File: src/rtl/bcd_sub_serial.sv
// Digit-serial packed-BCD subtractor: |A - B| plus a sign flag, one digit per clock, LSD first.
// Define BCD_SUB_CHECK_EN to reject operands holding a digit above 9 (sets invalid).
module bcd_sub_serial #(
   parameter int DIGITS = 4
) (
   input  logic                  clk,
   input  logic                  rst,
   input  logic                  start,
   input  logic [4*DIGITS-1:0]   a,
   input  logic [4*DIGITS-1:0]   b,
   output logic                  busy,
   output logic                  done,
   output logic [4*DIGITS-1:0]   diff,
   output logic                  neg,
   output logic                  invalid
);

   localparam int W  = 4 * DIGITS;
   localparam int IW = (DIGITS > 1) ? $clog2(DIGITS) : 1;
   localparam logic [IW-1:0] LAST = IW'(DIGITS - 1);

   typedef enum logic [1:0] {
      IDLE = 2'd0,
      SUB  = 2'd1,
      FIX  = 2'd2,
      DONE = 2'd3
   } state_t;

   // {carry, digit} of x + (9 - y) + cin with decimal correction
   function automatic logic [4:0] dec_step(input logic [3:0] x, input logic [3:0] y,
                                           input logic cin);
      logic [4:0] t;
      logic [4:0] u;
      t = {1'b0, x} + (5'd9 - {1'b0, y}) + {4'b0000, cin};
      u = t - 5'd10;
      if (t > 5'd9) begin
         dec_step = {1'b1, u[3:0]};
      end else begin
         dec_step = {1'b0, t[3:0]};
      end
   endfunction

`ifdef BCD_SUB_CHECK_EN
   function automatic logic has_bad_digit(input logic [W-1:0] v);
      logic bad;
      bad = 1'b0;
      for (int i = 0; i < DIGITS; i++) begin
         if (v[4*i +: 4] > 4'd9) begin
            bad = 1'b1;
         end else begin
            bad = bad;
         end
      end
      return bad;
   endfunction
`endif

   state_t          state_q, state_d;
   logic [W-1:0]    a_q, a_d;
   logic [W-1:0]    b_q, b_d;
   logic [W-1:0]    res_q, res_d;
   logic [IW-1:0]   idx_q, idx_d;
   logic            c_q, c_d;
   logic            busy_q, busy_d;
   logic            done_q, done_d;
   logic [W-1:0]    diff_q, diff_d;
   logic            neg_q, neg_d;
`ifdef BCD_SUB_CHECK_EN
   logic            invalid_q, invalid_d;
`endif
   logic [4:0]      step_s;
   logic [3:0]      a_dig_s, b_dig_s, r_dig_s;

   assign a_dig_s = a_q[{idx_q, 2'b00} +: 4];
   assign b_dig_s = b_q[{idx_q, 2'b00} +: 4];
   assign r_dig_s = res_q[{idx_q, 2'b00} +: 4];

   // Next-state and datapath for the digit-serial subtract / recomplement sequence
   always_comb begin
      state_d = state_q;
      a_d     = a_q;
      b_d     = b_q;
      res_d   = res_q;
      idx_d   = idx_q;
      c_d     = c_q;
      diff_d  = diff_q;
      neg_d   = neg_q;
`ifdef BCD_SUB_CHECK_EN
      invalid_d = invalid_q;
`endif
      step_s  = 5'd0;
      case (state_q)
         IDLE: begin
            if (start) begin
               a_d     = a;
               b_d     = b;
               idx_d   = '0;
               c_d     = 1'b1;
               res_d   = '0;
               state_d = SUB;
`ifdef BCD_SUB_CHECK_EN
               if (has_bad_digit(a) || has_bad_digit(b)) begin
                  invalid_d = 1'b1;
                  diff_d    = '0;
                  neg_d     = 1'b0;
                  state_d   = DONE;
               end else begin
                  invalid_d = 1'b0;
               end
`endif
            end else begin
               state_d = IDLE;
            end
         end
         SUB: begin
            step_s                     = dec_step(a_dig_s, b_dig_s, c_q);
            res_d[{idx_q, 2'b00} +: 4] = step_s[3:0];
            c_d                        = step_s[4];
            idx_d                      = idx_q + IW'(1);
            if (idx_q == LAST) begin
               // A final carry of 1 means no borrow out, so A >= B
               if (step_s[4]) begin
                  neg_d   = 1'b0;
                  diff_d  = res_d;
                  state_d = DONE;
               end else begin
                  neg_d   = 1'b1;
                  idx_d   = '0;
                  c_d     = 1'b1;
                  state_d = FIX;
               end
            end else begin
               state_d = SUB;
            end
         end
         FIX: begin
            step_s                     = dec_step(4'd0, r_dig_s, c_q);
            res_d[{idx_q, 2'b00} +: 4] = step_s[3:0];
            c_d                        = step_s[4];
            idx_d                      = idx_q + IW'(1);
            if (idx_q == LAST) begin
               diff_d  = res_d;
               state_d = DONE;
            end else begin
               state_d = FIX;
            end
         end
         DONE: begin
            state_d = IDLE;
         end
         default: begin
            state_d = IDLE;
         end
      endcase
      busy_d = (state_d != IDLE);
      done_d = (state_q == DONE);
   end

   // State and registered outputs, synchronous reset
   always_ff @(posedge clk) begin
      if (rst) begin
         state_q <= IDLE;
         a_q     <= '0;
         b_q     <= '0;
         res_q   <= '0;
         idx_q   <= '0;
         c_q     <= 1'b0;
         busy_q  <= 1'b0;
         done_q  <= 1'b0;
         diff_q  <= '0;
         neg_q   <= 1'b0;
`ifdef BCD_SUB_CHECK_EN
         invalid_q <= 1'b0;
`endif
      end else begin
         state_q <= state_d;
         a_q     <= a_d;
         b_q     <= b_d;
         res_q   <= res_d;
         idx_q   <= idx_d;
         c_q     <= c_d;
         busy_q  <= busy_d;
         done_q  <= done_d;
         diff_q  <= diff_d;
         neg_q   <= neg_d;
`ifdef BCD_SUB_CHECK_EN
         invalid_q <= invalid_d;
`endif
      end
   end

   assign busy = busy_q;
   assign done = done_q;
   assign diff = diff_q;
   assign neg  = neg_q;
`ifdef BCD_SUB_CHECK_EN
   assign invalid = invalid_q;
`else
   assign invalid = 1'b0;
`endif

endmodule
File: config.mk
export PLATFORM = asap7
export DESIGN_NAME = bcd_sub_serial
export DESIGN_NICKNAME = d
export VERILOG_FILES = /design/src/rtl/bcd_sub_serial.sv
export SDC_FILE = /design/constraint.sdc
export NUM_CORES = 1
export LEC_CHECK = 0
export BUFFER_PORTS_ARGS = -buffer_cell BUFx4_ASAP7_75t_R
export CORE_ASPECT_RATIO = 1.4
export CORE_MARGIN = 0.75
export CORE_UTILIZATION = 55
export CORNER = WC
export CTS_CLUSTER_DIAMETER = 25
export DETAILED_ROUTE_END_ITERATION = 6
export GPL_ROUTABILITY_DRIVEN = 1
export HOLD_SLACK_MARGIN = 10.0
export PLACE_DENSITY = 0.79
export SYNTH_ARGS = -nofsm -noshare
export SYNTH_HDL_FRONTEND = slang
export SYNTH_SLANG_ARGS = --single-unit
File: constraint.sdc
# times in ps, capacitances in fF
create_clock -name clk -period 1144 [get_ports clk]
set_clock_uncertainty 5 [all_clocks]
set_input_delay 114.4 -clock clk [delete_from_list [all_inputs] [get_ports clk]]
set_output_delay 114.4 -clock clk [all_outputs]
set_load 10 [all_outputs]
==> impl_results.html <==
<table>
<tr><th>Metric</th><th>Value</th></tr>
<tr><th colspan="2">Synth</th></tr>
<tr><td>Top_reg_cell synth</td><td>DFFHQNx1</td></tr>
<tr><td>Synthesized net count</td><td>601</td></tr>
<tr><td>Combined area of all synthesized cells</td><td>70.7 µm²</td></tr>
<tr><td>Register area share after synthesis</td><td>29.7%</td></tr>
<tr><td>Number of different library cells in the post-synthesis netlist</td><td>41</td></tr>
<tr><td>Average instance area after synthesis</td><td>0.125 µm²</td></tr>
<tr><td>Total number of yosys warnings</td><td>1</td></tr>
<tr><td>Number of standard cells after synthesis</td><td>564</td></tr>
<tr><td>Number of flip-flops and latches in the synthesized netlist</td><td>72</td></tr>
<tr><td>Async S/R FF share, synth</td><td>0%</td></tr>
<tr><th colspan="2">Global route</th></tr>
<tr><td>Number of global-route vias before repair</td><td>4,698</td></tr>
<tr><td>Final global-route overflow total</td><td>0</td></tr>
<tr><td>Largest net degree at the start of global routing</td><td>44</td></tr>
<tr><td>Global routing usage summed across all routing layers</td><td>10.0%</td></tr>
<tr><td>First-pass GRT wire length</td><td>2.17 mm</td></tr>
<tr><th colspan="2">Power</th></tr>
<tr><td>VDD IR max</td><td>0.958 mV</td></tr>
<tr><td>P per Cell Area</td><td>2420 nW/µm²</td></tr>
<tr><td>Cell leakage power</td><td>941 nW</td></tr>
<tr><th colspan="2">Place</th></tr>
<tr><td>RePlAce Congestion</td><td>0.588</td></tr>
<tr><td>Setup slack at placement</td><td>108 ps</td></tr>
<tr><td>Estimated wirelength of the detail-placed design</td><td>949 µm</td></tr>
<tr><td>Quantity of I/O buffers inserted on ports</td><td>53</td></tr>
<tr><th colspan="2">Outcome</th></tr>
<tr><td>Run status</td><td>finished, final reports clean</td></tr>
<tr><th colspan="2">Critical path</th></tr>
<tr><td>Endpoint required time on the critical path</td><td>1206 ps</td></tr>
<tr><td>Type of element capturing the critical path</td><td>register</td></tr>
<tr><td>Crit path launch type</td><td>register</td></tr>
<tr><td>Worst setup path class</td><td>reg -&gt; reg</td></tr>
<tr><td>Worst-path maximum fanout</td><td>31</td></tr>
<tr><td>Arrival time of the worst setup path</td><td>1111 ps</td></tr>
<tr><th colspan="2">Timing</th></tr>
<tr><td>Worst setup slack after layout</td><td>94.3 ps</td></tr>
<tr><td>Portion of the clock cycle consumed by the worst path in the final layout</td><td>91.8%</td></tr>
<tr><td>Actual transition at the worst max-transition pin</td><td>239 ps</td></tr>
<tr><td>Final setup TNS</td><td>0 ps</td></tr>
<tr><td>Unrepaired setup endpoints after global routing</td><td>false</td></tr>
<tr><td>Worst slew margin relative to its limit</td><td>25.4%</td></tr>
<tr><td>Hold violation total from the final report</td><td>0</td></tr>
<tr><td>Pins Over Slew Limit</td><td>0</td></tr>
<tr><td>Final critical-path required period</td><td>1050 ps</td></tr>
<tr><td>Finish-stage setup viols</td><td>0</td></tr>
<tr><td>Highest Clock Rate</td><td>953 MHz</td></tr>
<tr><th colspan="2">Routing</th></tr>
<tr><td>Drt drc</td><td>0</td></tr>
<tr><td>Via count of the routed design</td><td>4,804</td></tr>
<tr><td>Number of iterations in the first detailed-routing pass</td><td>4</td></tr>
<tr><td>Final ANT Viol Nets</td><td>0</td></tr>
<tr><td>Via-to-Cell Ratio</td><td>7.38</td></tr>
<tr><td>Detailed-route wire length</td><td>1.31 mm</td></tr>
<tr><td>Number of violations reported at the end of detailed-routing iteration 0</td><td>134</td></tr>
<tr><td>Routed wire length per instance</td><td>2.00 µm</td></tr>
<tr><th colspan="2">Clock network</th></tr>
<tr><td>Number of buffers added for setup after CTS</td><td>0</td></tr>
<tr><td>Number of hold buffers added after CTS</td><td>0</td></tr>
<tr><td>Skew-Pair Late Insertion Delay</td><td>95 ps</td></tr>
<tr><td>Clock slew seen by the registers of the worst setup and hold paths</td><td>37 ps</td></tr>
<tr><td>H-tree Lvls</td><td>3</td></tr>
<tr><td>CTS tree</td><td>done</td></tr>
<tr><td>Sinks on Clock Net</td><td>72</td></tr>
<tr><td>Clock root buffer master</td><td>BUFx4</td></tr>
<tr><td>Inserted Clock Buffers</td><td>9</td></tr>
<tr><td>CTS max path bufs</td><td>2</td></tr>
<tr><td>Quantity of gates resized following cts</td><td>0</td></tr>
<tr><th colspan="2">Cells and area</th></tr>
<tr><td>Most common cell after layout, fill and taps aside</td><td>DFFHQNx1</td></tr>
<tr><td>Top library cells by usage in the layout, fill and taps aside</td><td>DFFHQNx1, OA211x2, NAND2x1, BUFx4, INVx1</td></tr>
<tr><td>Nets</td><td>585</td></tr>
<tr><td>Area overhead of the layout relative to synthesis</td><td>5.94%</td></tr>
<tr><td>Number of diodes</td><td>0</td></tr>
<tr><td>Fraction of final layout cells sized beyond drive strength 1</td><td>43.4%</td></tr>
<tr><th colspan="2">Die</th></tr>
<tr><td>Die width</td><td>11.1 µm</td></tr>
<tr><td>Die height</td><td>14.9 µm</td></tr>
<tr><td>Initial cell density of the core</td><td>55.9%</td></tr>
<tr><td>Floorplan Core Area</td><td>126 µm²</td></tr>
<tr><td>Number of placement rows</td><td>49</td></tr>
<tr><td>Die ar.</td><td>165 µm²</td></tr>
<tr><td>Top-level I/O count</td><td>55</td></tr>
<tr><th colspan="2">Hold path</th></tr>
<tr><td>Worst Hold Class</td><td>in -&gt; reg</td></tr>
<tr><th colspan="2">Job</th></tr>
<tr><td>Max_cap viols</td><td>0</td></tr>
</table>
metrics by stage:
stage / utilization [%] / power [W] / instances / hold slack, ps / instance area, µm²
3_5_place_dp: 57.4 / 0.000131 / 635 / 79.7 / 72.6
2_1_floorplan: - / 0.000128 / 564 / 77.5 / 70.7
6_report: 59.3 / 0.000181 / 651 / 73.3 / 74.9
5_1_grt: 59.3 / 0.000186 / 651 / 67.1 / 74.9
3_3_place_gp: 57.4 / 0.000131 / 635 / 80.1 / 72.6
4_1_cts: 59.3 / 0.000181 / 651 / 71.5 / 74.9
final timing paths:
| check | startpoint | end | slack [ps] | depth (start not counted) |
|---|---|---|---|---|
| worst max-delay path | idx_q[1]$_SDFFE_PP0P_ | diff[4]$_SDFFE_PP0P_ | 94 | 15 |
| worst min-delay path | a[3] | a_q[3]$_SDFFE_PP0P_ | 73 | 2 |
| worst max register to register | idx_q[1]$_SDFFE_PP0P_ | diff[4]$_SDFFE_PP0P_ | 94 | 15 |
| worst min register to register | diff[8]$_SDFFE_PP0P_ | diff[8]$_SDFFE_PP0P_ | 79 | 1 |
synthesized netlist by cell type (8+ instances only):
library cell	count	area share, %
OR3x1	14	1.7
AO21x1	35	4.3
OR2x2	15	1.9
NOR2x1	15	1.9
AOI211x1	20	4.9
AO211x2	8	2.6
NAND2x1	62	7.7
OA21x2	25	3.6
OAI21x1	15	2.5
OA211x2	67	11
BUFx2	77	7.9
DFFHQNx1	72	30
INVx1	38	2.3
AND2x2	22	2.7
OR4x1	10	1.4
AOI21x1	14	2.3
state kept, by name, summed over array words and instances (netlist names):
register	flops
a_q	16
diff	16
state_q	2
idx_q	2
b_q	16
c_q	1
done	1
busy	1
res_q	16
neg	1
critical path, cell delays in order (launching register included):
cell	delay, ps
DFFHQNx2	149
INVx3	95
AO21x1	50
OR2x2	35
OA21x2	29
FAx1	87
AND4x1	73
OR4x1	42
INVx3	19
FAx1	35
XNOR2x2	65
XNOR2x2	50
OA22x2	66
OAI21x1	87
OA211x2	104
AOI211x1	25
routing by layer:
metal,wire length (µm),GRT usage [%],vias up
M6,0,0,0
M7,0,0,-
M3,710,22.1,245
M5,56,3.65,0
M2,455,20.1,2574
M4,82,2.32,59
M1,-,-,1926
kinds of logic after synthesis:
kind of cell,share of synthesized area (%)
xor gates and xnor gates,1.36
buffers and inverters,12.3
other,0.0618
adders and majority gates,0.763
DFF,29.7
AOI/OAI and AO/OA,36.2
and+or+nand+nor,19.6
power by group:
| part | total, W | switching (W) | internal [W] |
|---|---|---|---|
| sequential | 0.0000676 | 0.00000404 | 0.0000633 |
| combinational | 0.0000623 | 0.0000331 | 0.0000285 |
| clock | 0.0000514 | 0.0000223 | 0.0000290 |
| total | 0.000181 | 0.0000595 | 0.000121 |
layout make-up:
| class | instances | area (µm²) |
|---|---|---|
| Tie cell | 1 | 0.0437 |
| Tap cell | 98 | 2.86 |
| Multi-Input combinational cell | 365 | 41.0 |
| Fill cell | 693 | 51.5 |
| Timing Repair Buffer | 59 | 5.85 |
| Clock inverter | 4 | 0.335 |
| Clock buffer | 12 | 2.00 |
| Inverter | 40 | 1.81 |
| Sequential cell | 72 | 21.0 |
(Power assumes the default switching activity.)
